<file path="config.mk">
export PLATFORM = asap7
export DESIGN_NAME = sc_player_lane_controller
export DESIGN_NICKNAME = d
export VERILOG_FILES = /design/src/rtl/sc_player_lane_controller.sv
export SDC_FILE = /design/constraint.sdc
export NUM_CORES = 1
export LEC_CHECK = 0
export BUFFER_PORTS_ARGS = -buffer_cell BUFx2_ASAP7_75t_R
export CELL_PAD_IN_SITES_DETAIL_PLACEMENT = 1
export CELL_PAD_IN_SITES_GLOBAL_PLACEMENT = 1
export CORE_AREA = 0.5 0.5 10.7 11.9
export CORNER = BC
export DETAILED_ROUTE_END_ITERATION = 12
export DIE_AREA = 0 0 11.2 12.4
export PLACE_DENSITY_LB_ADDON = 0.1
export SKIP_LAST_GASP = 1
export SLEW_MARGIN = 20
export SYNTH_ARGS = -nofsm -noshare
export SYNTH_HDL_FRONTEND = slang
export SYNTH_SLANG_ARGS = --single-unit
</file>
<file path="constraint.sdc">
# times in ps, capacitances in fF
create_clock -name SC_PLAYER_LANE_CLOCK_50 -period 570 [get_ports SC_PLAYER_LANE_CLOCK_50]
set_clock_uncertainty 20 [all_clocks]
set_input_delay 57 -clock SC_PLAYER_LANE_CLOCK_50 [delete_from_list [all_inputs] [get_ports SC_PLAYER_LANE_CLOCK_50]]
set_output_delay 57 -clock SC_PLAYER_LANE_CLOCK_50 [all_outputs]
set_load 1 [all_outputs]
</file>
<file path="src/rtl/sc_player_lane_controller.sv">
// Purpose: road-game player controller; one-hot lane, hold-to-repeat moves, lives, respawn, game over.
// Latency: every output is registered, so an input sampled at edge N shows after edge N.
// Backpressure: none; buttons, crash and level-done are level inputs evaluated every cycle.
module sc_player_lane_controller #(
    parameter int LANES          = 8,
    parameter int START_LANE     = 1,
    parameter int LIVES          = 3,
    parameter int REPEAT_CYCLES  = 12500000,
    parameter int RESPAWN_CYCLES = 50000000
) (
    input  logic                     SC_PLAYER_LANE_CLOCK_50,
    input  logic                     SC_PLAYER_LANE_RESET_InLow,
    input  logic                     SC_PLAYER_LANE_LeftButton_InLow,
    input  logic                     SC_PLAYER_LANE_RightButton_InLow,
    input  logic                     SC_PLAYER_LANE_Crash_InLow,
    input  logic                     SC_PLAYER_LANE_LevelDone_InLow,
    output logic [LANES-1:0]         SC_PLAYER_LANE_Position_Out,
    output logic [$clog2(LANES)-1:0] SC_PLAYER_LANE_Lane_Out,
    output logic [3:0]               SC_PLAYER_LANE_Lives_Out,
    output logic                     SC_PLAYER_LANE_Alive_Out,
    output logic                     SC_PLAYER_LANE_GameOver_Out
);
    localparam int LW = $clog2(LANES);
    localparam int RW = $clog2(REPEAT_CYCLES + 1);
    localparam int DW = $clog2(RESPAWN_CYCLES + 1);
    localparam logic [LW-1:0] LAST_LANE  = LW'(LANES - 1);
    localparam logic [LW-1:0] FIRST_LANE = LW'(START_LANE);
    localparam logic [3:0]    FULL_LIVES = 4'(LIVES);
    localparam logic [RW-1:0] REP_LAST   = RW'(REPEAT_CYCLES - 1);
    localparam logic [DW-1:0] RESP_LAST  = DW'(RESPAWN_CYCLES - 1);
    localparam logic [LANES-1:0] ONE     = {{(LANES-1){1'b0}}, 1'b1};

    typedef enum logic [2:0] {
        LOAD     = 3'd0,
        STILL    = 3'd1,
        HOLD     = 3'd2,
        DEAD     = 3'd3,
        GAMEOVER = 3'd4
    } state_t;

    state_t        state, next_state;
    logic [LW-1:0] lane, next_lane;
    logic [3:0]    lives, next_lives;
    logic          alive, next_alive;
    logic          gameover, next_gameover;
    logic          dir_left, next_dir_left;
    logic [RW-1:0] rep_cnt, next_rep_cnt;
    logic [DW-1:0] resp_cnt, next_resp_cnt;
    logic [LANES-1:0] position, next_position;

    logic left, right, crash, done;
    logic go_load, crash_hit;
    logic [LW-1:0] lane_up, lane_dn;

    assign left    = ~SC_PLAYER_LANE_LeftButton_InLow;
    assign right   = ~SC_PLAYER_LANE_RightButton_InLow;
    assign crash   = ~SC_PLAYER_LANE_Crash_InLow;
    assign done    = ~SC_PLAYER_LANE_LevelDone_InLow;
    assign lane_up = (lane == LAST_LANE) ? lane : lane + LW'(1);
    assign lane_dn = (lane == '0) ? lane : lane - LW'(1);

    always_ff @(posedge SC_PLAYER_LANE_CLOCK_50 or negedge SC_PLAYER_LANE_RESET_InLow) begin
        if (!SC_PLAYER_LANE_RESET_InLow) begin
            state    <= LOAD;
            lane     <= FIRST_LANE;
            lives    <= FULL_LIVES;
            alive    <= 1'b1;
            gameover <= 1'b0;
            dir_left <= 1'b0;
            rep_cnt  <= '0;
            resp_cnt <= '0;
            position <= ONE << FIRST_LANE;
        end else begin
            state    <= next_state;
            lane     <= next_lane;
            lives    <= next_lives;
            alive    <= next_alive;
            gameover <= next_gameover;
            dir_left <= next_dir_left;
            rep_cnt  <= next_rep_cnt;
            resp_cnt <= next_resp_cnt;
            position <= next_position;
        end
    end

    always_comb begin
        next_state    = state;
        next_lane     = lane;
        next_lives    = lives;
        next_alive    = alive;
        next_gameover = gameover;
        next_dir_left = dir_left;
        next_rep_cnt  = rep_cnt;
        next_resp_cnt = resp_cnt;
        go_load       = 1'b0;
        crash_hit     = 1'b0;

        case (state)
            LOAD: begin
                next_lane     = FIRST_LANE;
                next_rep_cnt  = '0;
                next_alive    = 1'b1;
                next_gameover = 1'b0;
                next_state    = STILL;
            end
            STILL: begin
                if (crash) begin
                    crash_hit = 1'b1;
                end else if (done) begin
                    go_load = 1'b1;
                end else if (left && !right) begin
                    next_lane     = lane_up;
                    next_dir_left = 1'b1;
                    next_rep_cnt  = '0;
                    next_state    = HOLD;
                end else if (right && !left) begin
                    next_lane     = lane_dn;
                    next_dir_left = 1'b0;
                    next_rep_cnt  = '0;
                    next_state    = HOLD;
                end
            end
            HOLD: begin
                if (crash) begin
                    crash_hit = 1'b1;
                end else if (done) begin
                    go_load = 1'b1;
                end else if ((left && right) || (dir_left ? !left : !right)) begin
                    // Opposite button alone lands here too; STILL then moves the other way.
                    next_rep_cnt = '0;
                    next_state   = STILL;
                end else if (rep_cnt == REP_LAST) begin
                    next_lane    = dir_left ? lane_up : lane_dn;
                    next_rep_cnt = '0;
                end else begin
                    next_rep_cnt = rep_cnt + RW'(1);
                end
            end
            DEAD: begin
                if (resp_cnt == RESP_LAST) begin
                    go_load = 1'b1;
                end else begin
                    next_resp_cnt = resp_cnt + DW'(1);
                end
            end
            GAMEOVER: begin
                if (done) begin
                    next_lives = FULL_LIVES;
                    go_load    = 1'b1;
                end
            end
            default: go_load = 1'b1;
        endcase

        if (crash_hit) begin
            next_lives    = (lives == 4'd0) ? 4'd0 : lives - 4'd1;
            next_alive    = 1'b0;
            next_rep_cnt  = '0;
            next_resp_cnt = '0;
            if (next_lives == 4'd0) begin
                next_state    = GAMEOVER;
                next_gameover = 1'b1;
            end else begin
                next_state = DEAD;
            end
        end

        if (go_load) begin
            next_state    = LOAD;
            next_lane     = FIRST_LANE;
            next_alive    = 1'b1;
            next_gameover = 1'b0;
            next_rep_cnt  = '0;
            next_resp_cnt = '0;
        end

        next_position = next_alive ? (ONE << next_lane) : '0;
    end

    assign SC_PLAYER_LANE_Position_Out = position;
    assign SC_PLAYER_LANE_Lane_Out     = lane;
    assign SC_PLAYER_LANE_Lives_Out    = lives;
    assign SC_PLAYER_LANE_Alive_Out    = alive;
    assign SC_PLAYER_LANE_GameOver_Out = gameover;
endmodule

</file>
Word-level counts from Yosys, hierarchy flattened
Index checks and enable logic that the tools add are counted.

word-level totals
  bits in read-only memories = 0
  flip-flop bits (word level) = 71
  memories kept = 0
  memory bits (writable) = 0
  logic and storage cells = 110
  bits in latches = 0
  output and inout bits = 17
  input port bits = 6

operators by class
  reductions and logical operators = 18
  add/sub/neg operators = 5
  muxes and demuxes = 60
  bitwise logic cells = 2
  div/mod/pow operators = 0
  shifts and indexed selects = 1
  $lt $le $gt $ge = 0
  equal/unequal tests = 15
  multiply operators = 0

operators by type and width
  cell                     count
  $mux W24                 10
  $mux W26                 4
  $pmux W24 S3             1
  $mux W3                  22
  $add A26 B1 Y26 const B  1
  $eq A26 B26 Y1 const B   1
  $add A24 B1 Y24 const B  1
  $eq A24 B24 Y1 const B   1
  $ne A4 B4 Y1 const B     5
  $pmux W3 S3              2
  $mux W4                  4
  $mux W1                  15
  $logic_not A4 Y1         2
  $mux W8                  1
  $shl A1 B3 Y8 const A    1
  $reduce_and A7 Y1        1
  $eq A3 B2 Y1 const B     2
  $eq A3 B3 Y1 const B     2
  $logic_not A3 Y1         2
  $reduce_and A6 Y1        1
  $ne A5 B5 Y1 const B     1
  $reduce_bool A5 Y1       1
  $pmux W1 S4              1
  $reduce_and A2 Y1        2
  other kinds (13)         17

Logic depth before layout (Yosys ltp)
Gate-level depths: netlist of run 1.

  depth in word-level cells = 11
  depth in mapped cells = 10
  depth with buffers taken out = 8

Worst setup path after synthesis of run 1
OpenSTA, ideal clock, no wires.

  kind = register -> register
  from = reg rep_cnt[18]
  to = reg position[6], in the netlist SC_PLAYER_LANE_Position_Out[6]
  setup time = 14.8 ps
  buffers on the path = 1
  clock period less this slack = 297.4 ps
  required time = 535.2 ps
  cell stages (with the launch flop) = 10
  arrival time = 262.6 ps
  slack = 272.6 ps
  path through = DFFASRHQNx1 > OR4x1 > OR5x1 > OR4x1 > BUFx6f > OR5x1 > AO31x2 > AO21x2 > INVx4 > AND3x2

on the way
  word-level cells in the longest chain between the ends = 9

ends and longest elaborated chain
  item                        line  source
  start, declared             47    logic [RW-1:0] rep_cnt, next_rep_cnt;
  start signal, assigned      80    rep_cnt <= next_rep_cnt;
  $eq A24 B24 Y1              132   end else if (rep_cnt == REP_LAST) begin
  $mux W3                     132
  $mux W3                     128   end else if ((left && right) || (dir_left ? !left : !right)) begin
  $mux W3                     126   end else if (done) begin
  $mux W3                     124   if (crash) begin
  $pmux W3 S3                 98    case (state)
  $mux W3                     168   if (go_load) begin
  named net next_lane[1]      42    logic [LW-1:0] lane, next_lane;
  $shl A1 B3 Y8               177   next_position = next_alive ? (ONE << next_lane) : '0;
  $mux W8                     177
  named net next_position[6]  49    logic [LANES-1:0] position, next_position;
  end signal, assigned        72    position <= ONE << FIRST_LANE;
  end signal, assigned        82    position <= next_position;
  end, declared               49

The timed path passes the listed nets, and every way through them passes these cells.
A chain may end at the register's enable or synchronous reset.

Worst setup path in the final report of run 1
  from = reg state[0]
  to = reg rep_cnt[5]

on the way
  word-level cells in the longest chain between the ends = 5
  elaborated cells between the ends (all ways) = 18
  classes of those cells = eq/ne (9); mux (5); reduce/logical (4)

ends and longest elaborated chain
  item                                                                   line  source
  start, declared                                                        41    state_t state, next_state;
  start signal, assigned                                                 74    state <= next_state;
  $eq A3 B2 Y1 / $eq A3 B1 Y1 (equally long branches)                    98
  $reduce_or A2 Y1 (no source line)                                      --
  $pmux W1 S4 / $mux W1 (equally long branches)                          --
  $ne A5 B5 Y1 (no source line) (tied with other cells)                  --
  $reduce_and A6 Y1 (no source line) / $mux W24 (equally long branches)  --

Parallel ways exist; a longest one is shown, timed or not.

==> results_dict.tcl, run 1 <==
set metrics [dict create \
    h-tree-depth 3 \
    num_antenna_cells 0 \
    power_mw 0.5710 \
    grt_pass1_wl_mm 1.883 \
    syn_inst 412 \
    p_per_area_nw_per_um2 8418 \
    cpLargestDelayFamily "compound AO/OA/AOI/OAI gates" \
    dieWidth_um 11.20 \
    relSlewSlack_pct 59.61 \
    final.period_utilization_pct 61.11 \
    tightest_slew_ps 129.3 \
    max_cap_violations 0 \
    tritoncts "done" \
    layout-drive-gt1-share_pct 26.04 \
    fill_cells 821 \
    fmax_mhz 2871 \
    grt_pass1_vias 4077 \
    period_minus_slack_ps 348.4 \
    leakagePower_nw 30.88 \
    final_hold_viol_count 0 \
    drt-initial-drc-count 70 \
    core_area_um2 115.1 \
    wl_mm 1.139 \
    critical-path-max-stage-delay_ps 70 \
    critPathMaxFanout 13 \
    setup_viol_count_final 0 \
    clock_tree.root_cell "BUFx4" \
    syn-mean-instance-area_um2 0.1450 \
    status "finished clean" \
    post-route-drc-count 0 \
    hold_path.class "in2async" \
    maxSlewViolCount 0 \
    yosysUniqueCellTypes 37 \
    clkLatencyLatePin_ps 47 \
    multiInputGateArea_um2 29.67 \
    gp_congestion 0.5704 \
    io_buffers 22 \
    async_flop_share_pct 100.0 \
    overflow 0 \
    path_buf_inv 1 \
    wl_per_cell_um 1.927 \
    cp-start-kind "register" \
    vias 4121 \
    area_growth_pct 13.57 \
    endpoint_kind "register" \
    fin_nets 508 \
    path_class "reg2reg" \
    rows 42 \
    initial_core_util_pct 51.87 \
    path_clk_slew_ps 18 \
    die_h_um 12.40 \
    firstDrtPassIters 3 \
    yosysSeqAreaShare_pct 45.07 \
    ys_ff_latch 71 \
    num_io_pins 23 \
    cts_buffers 9 \
    cp_data_required_time_ps 583 \
    rsz0062_at_grt "no" \
    slowest_stage "DFFASRHQNx1" \
    cts.sinks 71 \
    crit_arrival_ps 361 \
    hpwlAfterDp_um 827.8 \
    tns_ps 0 \
    ys_warn_count 1 \
    ant_nets 0 \
    crit_chain "INVx1, OR3x1, AOI21x1, AOI211x1, AO21x1, XOR2x2, AND2x2" \
    synth_area_um2 59.72 \
    regArea_um2 26.91 \
    post_drt_via_cell_ratio 6.973 \
    grt_util_all_layers_pct 10.61 \
    peakVddDrop_v 0.005159 \
    synthFlopType "DFFASRHQNx1" \
    grt_max_degree 49 \
    dieArea_um2 138.9 \
    clock_tree.buffer_depth 2 \
]
[metrics by stage]
step | util [%] | hold WS (ps) | instance area [um^2] | setup slack, ps | cells
after global placement | 57.10 | 28.27 | 65.74 | 236.7 | 574
after detailed placement | 57.10 | 29.81 | 65.74 | 229.4 | 574
after floorplan | - | 11.21 | 62.78 | 272.6 | 482
after global routing | 58.92 | 8.979 | 67.83 | 211.0 | 591
after CTS | 58.92 | 10.13 | 67.83 | 225.5 | 591
final | 58.92 | 8.917 | 67.83 | 221.6 | 591
[power breakdown]
part	switching [mW]	internal [mW]	total, mW
clock	0.0650	0.0860	0.151
sequential	0.0293	0.144	0.174
combinational	0.149	0.0974	0.246
total	0.243	0.328	0.571
[cell families (layout without fill, tap and decap cells)]
logic type                after synthesis  in the layout  share of synthesized area, %
buffers and inverters                  56             81                         5.176
AOI/OAI and AO/OA                      98             98                         19.19
xor gates and xnor gates               15             15                         4.028
DFF                                    71             71                         45.07
and+or+nand+nor                       171            171                         26.46
other                                   1             71                       0.07324
[state kept, by name, summed over array words and instances (netlist names)]
signal / count
dir_left: 1
SC_PLAYER_LANE_GameOver_Out: 1
state: 3
SC_PLAYER_LANE_Lives_Out: 4
SC_PLAYER_LANE_Position_Out: 8
SC_PLAYER_LANE_Lane_Out: 3
resp_cnt: 26
SC_PLAYER_LANE_Alive_Out: 1
rep_cnt: 24
[final cells by class]
type                       instances  area share (%)
tie                               71           4.579
inverter                          40           2.687
tap                               84           3.611
timing repair buffer              25           2.730
multi-input combinational        284           43.74
clock inverter                     1          0.1075
sequential                        71           39.68
clock buffer                      15           2.859
[repair_timing]
action / CTS / global route
hold buffers: 1 / 0
resized for setup: 0 / 0
hold endpoints to repair: 1 / 0
setup buffers: 0 / 0
[cell usage in the layout, fill, tap and decap left out, types with 10 or more instances in the layout]
cell type and instances:
NOR2x1 10, AND2x2 19, AO21x1 20, OAI21x1 29
OA211x2 14, AND3x1 36, XOR2x2 12, INVx1 38
OR2x2 16, OR4x1 19, BUFx2 25, DFFASRHQNx1 71
TIEHIx1 71, NAND2x1 21, OR3x1 32, OA21x2 13
[Yosys cell counts (all sizes together), types with 2 or more instances]
cell	instances	area, um^2
OR5	7	0.8165
AO32	4	0.4666
NOR2	10	0.8748
AND3	40	3.558
XNOR2	3	0.4811
OR4	19	1.939
AOI21	5	0.5832
AND4	5	0.5103
AOI211	2	0.3499
OR2	16	1.400
AND5	2	0.4082
OA21	13	1.327
DFFASRHQN	71	26.91
AO31	2	0.4666
NAND2	21	1.837
OA211	14	1.633
XOR2	12	1.925
OAI22	2	0.2916
AO211	2	0.4666
AO21	21	1.852
BUF	16	1.268
OAI21	29	3.383
INV	40	1.823
AND2	19	1.662
OR3	32	2.799
[worst reg2reg max path: stages (launching register included)]
cell	delay (ps)
DFFASRHQNx1	70
INVx1	30
OR3x1	40
AOI21x1	29
AOI211x1	35
AO21x1	58
XOR2x2	37
AND2x2	15
[layer usage]
metal / vias up / routed length, um / GRT usage (%) / share of wire, %
M1: 1570 / - / - / -
M2: 2366 / 422 / 23.33 / 37
M3: 157 / 630 / 23.48 / 55
M4: 28 / 59 / 1.526 / 5.2
M5: 0 / 28 / 3.118 / 2.5
M6: 0 / 0 / 0 / 0
M7: - / 0 / 0 / 0
[final timing paths]
kind	startpoint	end	slack [ps]	cells past startpoint
max in group asynchronous	SC_PLAYER_LANE_RESET_InLow	SC_PLAYER_LANE_Position_Out[1]	399	3
min reg2reg	resp_cnt[17]	resp_cnt[17]	30	2
min in group SC_PLAYER_LANE_CLOCK_50	SC_PLAYER_LANE_RightButton_InLow	dir_left	11	2
min	SC_PLAYER_LANE_RESET_InLow	resp_cnt[23]	9	2
max	state[0]	rep_cnt[5]	222	7
max reg2reg	state[0]	rep_cnt[5]	222	7
No activity file was read; power rests on OpenSTA's default activity.
==> run 2: changes to the inputs <==
--- a/config.mk
+++ b/config.mk
@@ -5,13 +5,14 @@
 export SDC_FILE = /design/constraint.sdc
 export NUM_CORES = 1
 export LEC_CHECK = 0
+export ABC_AREA = 1
 export BUFFER_PORTS_ARGS = -buffer_cell BUFx2_ASAP7_75t_R
 export CELL_PAD_IN_SITES_DETAIL_PLACEMENT = 1
 export CELL_PAD_IN_SITES_GLOBAL_PLACEMENT = 1
-export CORE_AREA = 0.5 0.5 10.7 11.9
+export CORE_AREA = 0.5 0.5 12.7 14.1
 export CORNER = BC
 export DETAILED_ROUTE_END_ITERATION = 12
-export DIE_AREA = 0 0 11.2 12.4
+export DIE_AREA = 0 0 13.2 14.6
 export PLACE_DENSITY_LB_ADDON = 0.1
 export SKIP_LAST_GASP = 1
 export SLEW_MARGIN = 20
==> constraint.sdc (replaced) <==
# times in ps, capacitances in fF
create_clock -name SC_PLAYER_LANE_CLOCK_50 -period 309 [get_ports SC_PLAYER_LANE_CLOCK_50]
set_clock_uncertainty 20 [all_clocks]
set_input_delay 30.9 -clock SC_PLAYER_LANE_CLOCK_50 [delete_from_list [all_inputs] [get_ports SC_PLAYER_LANE_CLOCK_50]]
set_output_delay 30.9 -clock SC_PLAYER_LANE_CLOCK_50 [all_outputs]
set_load 1 [all_outputs]
==> run 2 against run 1 <==
Effect of this change:
- clock-buffer cell count increased by 1
- fmax increased by 19%
- setup slack got worse by 210 ps
- largest cell class unchanged
==> results_dict.tcl, run 2 <==
set metrics [dict create \
    core_area_um2 164.0 \
    tritoncts "done" \
    gp_congestion 0.5429 \
    final_hold_viol_count 0 \
    grt_pass1_wl_mm 2.228 \
    overflow 0 \
    leakagePower_nw 39.16 \
    clock_tree.root_cell "BUFx4" \
    wl_mm 1.345 \
    cts_buffers 9 \
    cpLargestDelayFamily "simple AND/OR/NAND/NOR gates" \
    grt_pass1_vias 4690 \
    async_flop_share_pct 100.0 \
    crit_chain "INVx2, AND3x4, INVx2, NAND2x2, AOI21x1, NAND3x2, INVx3, NOR2x2, NAND2x1, NAND2x1, AND3x1" \
    path_clk_slew_ps 18 \
    path_buf_inv 3 \
    peakVddDrop_v 0.005353 \
    tns_ps 0 \
    whs_path_depth 4 \
    cts_resized 0 \
    synthTopCellsByCount "INVx1 (98), NOR2x1 (77), NAND2x1 (76)" \
    rr_worst_depth 11 \
    dieArea_um2 192.7 \
    p_sw_mw 0.6268 \
    largest-register "resp_cnt" \
    max_cap_violations 0 \
    critPathMaxFanout 10 \
    synth_area_leaders "DFFASRHQNx1 (38%), NOR2x1 (9.4%), NAND2x1 (9.3%), INVx1 (6.0%), OAI21x1 (4.7%)" \
    rsz0062_at_grt "no" \
    wl_per_cell_um 1.744 \
    fin_nets 672 \
    cp_data_required_time_ps 322 \
    grt_max_degree 37 \
    num_io_pins 23 \
    hold_path.class "in2reg" \
    switching_share_pct 47.63 \
    syn_inst 562 \
    setup_viol_count_final 0 \
    p_per_area_nw_per_um2 16140 \
    syn-mean-instance-area_um2 0.1275 \
    grt_util_all_layers_pct 9.036 \
    ys_warn_count 1 \
    p_int_mw 0.6891 \
    dp_cells 750 \
    reg2reg_slack_ps 16 \
    final.period_utilization_pct 94.79 \
    maxSlewViolCount 0 \
    critical-path-max-stage-delay_ps 58 \
    final_cell_mix "INVx1 (98), NOR2x1 (77), NAND2x1 (76)" \
    hold_buffers 5 \
    final_cells 771 \
    combPwrFrac_pct 51.8 \
    timing.rr.end "resp_cnt[17]" \
    die_h_um 14.60 \
    yosysUniqueCellTypes 38 \
    crit_arrival_ps 306 \
    status "finished clean" \
    yosys.area.top_type_share_pct 37.57 \
    area_growth_pct 13.78 \
    synthFlopType "DFFASRHQNx1" \
    period_minus_slack_ps 292.9 \
    largest_reg_flops 26 \
    hpwlAfterDp_mm 1.035 \
    io_buffers 22 \
    cp-start-kind "register" \
    cts_setup_buffers 0 \
    yosysSeqAreaShare_pct 37.57 \
    dieWidth_um 13.20 \
    layout-drive-gt1-share_pct 20.27 \
    clock_tree.buffer_depth 2 \
    num_antenna_cells 0 \
    ant_nets 0 \
    firstDrtPassIters 2 \
    post-route-drc-count 0 \
    path_class "reg2reg" \
    clkLatencyLatePin_ps 48 \
    endpoint_kind "register" \
    power.share.sequential_pct 24.2 \
    hold_start "SC_PLAYER_LANE_LeftButton_InLow" \
    hold_path_end "dir_left" \
    initial_core_util_pct 43.68 \
    tightest_slew_ps 133.5 \
    ys_ff_latch 71 \
    r2r_start "state[1]" \
    post_drt_via_cell_ratio 6.130 \
    h-tree-depth 3 \
    final_common_cell "INVx1" \
    fmax_mhz 3414 \
    relSlewSlack_pct 58.27 \
    yosysMostFrequentCell "INVx1" \
    drt-initial-drc-count 117 \
    synth_area_um2 71.65 \
    p_clk_share_pct 23.9 \
    rows 50 \
    slowest_stage "DFFASRHQNx1" \
    cts.sinks 71 \
    vias 4726 \
    yosys.area.top_type "DFFASRHQNx1" \
]
-- run 2: cell count changes after synthesis, sizes merged, moves of 16 or more --
cell   before  now
OR4        19    3
NOR2       10   79
AOI21       5   21
INV        40  105
OR3        32    2
NAND2      21   79
-- run 2: cell type report --
cell class	instances	area [um^2]
fillers	1175	82.51
multi-input cells	375	38.94
flip-flops and latches	71	26.91
inverters	105	4.768
tie cells	71	3.106
well taps	100	2.916
repair buffers	33	2.552
clock buffers	16	2.318
-- run 2: metrics by stage --
stage	hold slack (ps)	util (%)	setup slack (ps)	total power, mW	area [um^2]
after detailed placement	20.08	48.06	20.99	1.011	78.83
final	8.296	49.70	16.10	1.316	81.52
after global routing	7.843	49.70	6.455	1.373	81.52
after global placement	19.31	48.06	24.86	1.004	78.83
after CTS	6.871	49.70	17.37	1.327	81.52
after floorplan	-14.89	-	36.39	0.9286	74.71
-- run 2: cells by family after synthesis --
group / Yosys count / synth area share (%)
simple gates: 251 / 33.54
compound gates: 108 / 17.24
other cells: 1 / 0.06105
xor+xnor: 16 / 3.582
flops: 71 / 37.57
buf+inv: 115 / 8.018
-- run 2: worst max-delay path by stage --
stage | from | to | slack [ps] | cells after the start
after floorplan | state[0] | rep_cnt[15] | 36 | 10
after global placement | state[1] | resp_cnt[17] | 25 | 11
after detailed placement | state[1] | resp_cnt[17] | 21 | 11
after CTS | state[1] | resp_cnt[17] | 17 | 11
after global routing | state[1] | resp_cnt[17] | 6 | 11
final | state[1] | resp_cnt[17] | 16 | 11
-- run 2: worst min-delay path, cell delays in order --
cell and delay [ps]:
BUFx2 11, NOR2x1 15, AND3x1 18, AO21x1 14
-- run 2: layer usage --
layer / GRT usage, % / vias up / wire length (um)
M5: 2.689 / 0 / 26
M6: 0 / 0 / 0
M4: 1.780 / 24 / 57
M3: 18.91 / 110 / 691
M1: - / 1913 / -
M7: 0 / - / 0
M2: 20.54 / 2679 / 569
-- run 2: power by group through the flow --
stage	Combinational [mW]	Sequential [mW]	Clock [mW]
global placement	0.680	0.325	0
CTS	0.689	0.319	0.319
detailed placement	0.685	0.326	0
floorplan	0.618	0.311	0
finish	0.682	0.319	0.315
global route	0.720	0.322	0.331
==> run 3: changes to the inputs <==
--- a/config.mk
+++ b/config.mk
@@ -5,15 +5,15 @@
 export SDC_FILE = /design/constraint.sdc
 export NUM_CORES = 1
 export LEC_CHECK = 0
-export ABC_AREA = 1
 export BUFFER_PORTS_ARGS = -buffer_cell BUFx2_ASAP7_75t_R
 export CELL_PAD_IN_SITES_DETAIL_PLACEMENT = 1
 export CELL_PAD_IN_SITES_GLOBAL_PLACEMENT = 1
-export CORE_AREA = 0.5 0.5 12.7 14.1
+export CORE_AREA = 0.5 0.5 11.6 12.9
 export CORNER = BC
 export DETAILED_ROUTE_END_ITERATION = 12
-export DIE_AREA = 0 0 13.2 14.6
+export DIE_AREA = 0 0 12.1 13.4
 export PLACE_DENSITY_LB_ADDON = 0.1
+export RECOVER_POWER = 100
 export SKIP_LAST_GASP = 1
 export SLEW_MARGIN = 20
 export SYNTH_ARGS = -nofsm -noshare
==> run 3 against run 2 <==
Effect of this change:
- register-to-register slack got worse by 6 ps
- sequential share of layout area increased by 5.4 points
- final cell count decreased by 20%
==> results_dict.tcl, run 3 (synthesis results as in run 1) <==
set metrics [dict create \
    leakagePower_nw 33.61 \
    stdcell_area_um2 69.98 \
    tritoncts "done" \
    hold_path.class "in2async" \
    critPathMaxFanout 8 \
    post-route-drc-count 0 \
    rows 45 \
    final_cell_mix "DFFASRHQNx1 (71), TIEHIx1 (71), INVx1 (38)" \
    p_per_area_nw_per_um2 15390 \
    drt-initial-drc-count 146 \
    clock_tree.root_cell "BUFx4" \
    cp_data_required_time_ps 322 \
    firstDrtPassIters 3 \
    wl_per_cell_um 1.860 \
    max_cap_violations 0 \
    die_h_um 13.40 \
    m4_usage_pct 1.785 \
    endpoint_kind "register" \
    path_buf_inv 1 \
    cts.sinks 71 \
    layout-drive-gt1-share_pct 29.62 \
    largest_reg_flops 26 \
    critical-path-max-stage-delay_ps 50 \
    status "finished clean" \
    num_io_pins 23 \
    area_growth_pct 17.19 \
    setup_viol_count_final 0 \
    hpwlAfterDp_um 853.8 \
    gp_congestion 0.5240 \
    post_drt_via_cell_ratio 6.824 \
    core_area_um2 133.8 \
    top_usage_layer "M2" \
    placed_cell_area_um2 67.78 \
    grt_pass1_wl_mm 1.943 \
    relSlewSlack_pct 52.15 \
    rsz0062_at_grt "yes" \
    final_cells 620 \
    path_clk_slew_ps 17 \
    tns_ps 0 \
    grtUsagem2_pct 20.08 \
    cts_buffers 9 \
    path_class "reg2reg" \
    io_buffers 22 \
    fmax_mhz 3346 \
    fin_nets 531 \
    grt_util_all_layers_pct 9.320 \
    dieArea_um2 162.1 \
    crit_arrival_ps 312 \
    slowest_stage "DFFASRHQNx1" \
    overflow 0 \
    dp_cells 600 \
    initial_core_util_pct 44.62 \
    grt_max_degree 39 \
    fill_cells 931 \
    maxSlewViolCount 0 \
    h-tree-depth 3 \
    dieWidth_um 12.10 \
    cp-start-kind "register" \
    final.period_utilization_pct 96.72 \
    num_antenna_cells 0 \
    final_hold_viol_count 0 \
    cpLargestDelayFamily "simple AND/OR/NAND/NOR gates" \
    largest-register "resp_cnt" \
    vias 4231 \
    clock_tree.buffer_depth 2 \
    wl_mm 1.153 \
    tightest_slew_ps 153.1 \
    use_m3_pct 20.01 \
    peakVddDrop_v 0.006350 \
    crit_top_cell "OR5x1" \
    clkLatencyLatePin_ps 48 \
    period_minus_slack_ps 298.9 \
    crit_chain "OR4x1, OR5x1, OR4x2, OR5x1, AO31x2, AO21x2, INVx4, AND3x2" \
    ant_nets 0 \
    grt_pass1_vias 4188 \
]
[run 3: changes by cell type in the layout (fill, tap and decap cells not counted), moves of 7 or more]
cell,previous run,this run
AND2x2,33,19
AND3x1,29,36
AO22x1,9,1
AOI21x1,21,5
BUFx3,5,16
INVx1,98,38
NAND2x1,76,21
NAND3x1,9,0
NOR2x1,77,10
NOR3x1,9,0
OA211x2,2,14
OR2x2,2,16
OR3x1,2,32
OR4x1,3,17
[run 3: per-layer routing]
metal | routed length, um | vias to the layer above | share of wire [%]
M1 | - | 1616 | -
M2 | 441 | 2433 | 38
M3 | 625 | 152 | 54
M4 | 56 | 30 | 4.9
M5 | 30 | 0 | 2.6
M6 | 0 | 0 | 0
M7 | 0 | - | 0
[run 3: report_power, final]
part	total, mW	switching, mW	internal [mW]
Combinational	0.505	0.302	0.202
Sequential	0.298	0.0317	0.266
Clock	0.274	0.119	0.155
[run 3: worst paths after layout]
kind,startpoint,to,slack (ps),cells past startpoint
setup / recovery,rep_cnt[20],SC_PLAYER_LANE_Position_Out[6],10,8
hold / removal,SC_PLAYER_LANE_RESET_InLow,resp_cnt[10],0.3,2
setup reg to reg,rep_cnt[20],SC_PLAYER_LANE_Position_Out[6],10,8
hold reg to reg,resp_cnt[17],resp_cnt[17],29,2
max in group asynchronous,SC_PLAYER_LANE_RESET_InLow,rep_cnt[9],181,3
min in group SC_PLAYER_LANE_CLOCK_50,SC_PLAYER_LANE_Crash_InLow,state[0],5,4
[run 3: metrics by stage]
step           hold slack (ps)  power, mW  worst slack, ps  utilization (%)
3_5_place_dp             29.66     0.8118            7.989            50.64
2_1_floorplan           -14.89     0.7159            11.60                -
6_report                0.2530      1.077            10.14            52.29
4_1_cts                  1.000      1.088            4.309            52.36
3_3_place_gp             28.98     0.8076            9.731            50.64
5_1_grt                  2.105      1.123           -1.007            52.29
[run 3: area by class of cell]
class | count | area (um^2) | share of cell area [%]
multi-input cells | 284 | 29.70 | 42.44
flip-flops and latches | 71 | 26.91 | 38.46
repair buffers | 48 | 3.805 | 5.438
tie cells | 71 | 3.106 | 4.438
well taps | 90 | 2.624 | 3.750
clock buffers | 15 | 1.925 | 2.750
inverters | 40 | 1.823 | 2.604
clock inverters | 1 | 0.08748 | 0.1250
[run 3: repair_timing]
action | in CTS | in global routing
hold buffers | 4 | 0
resized for setup | 0 | 2
endpoints found under the setup margin | 0 | 8
endpoints found under the hold margin | 34 | 0
setup buffers | 0 | 0
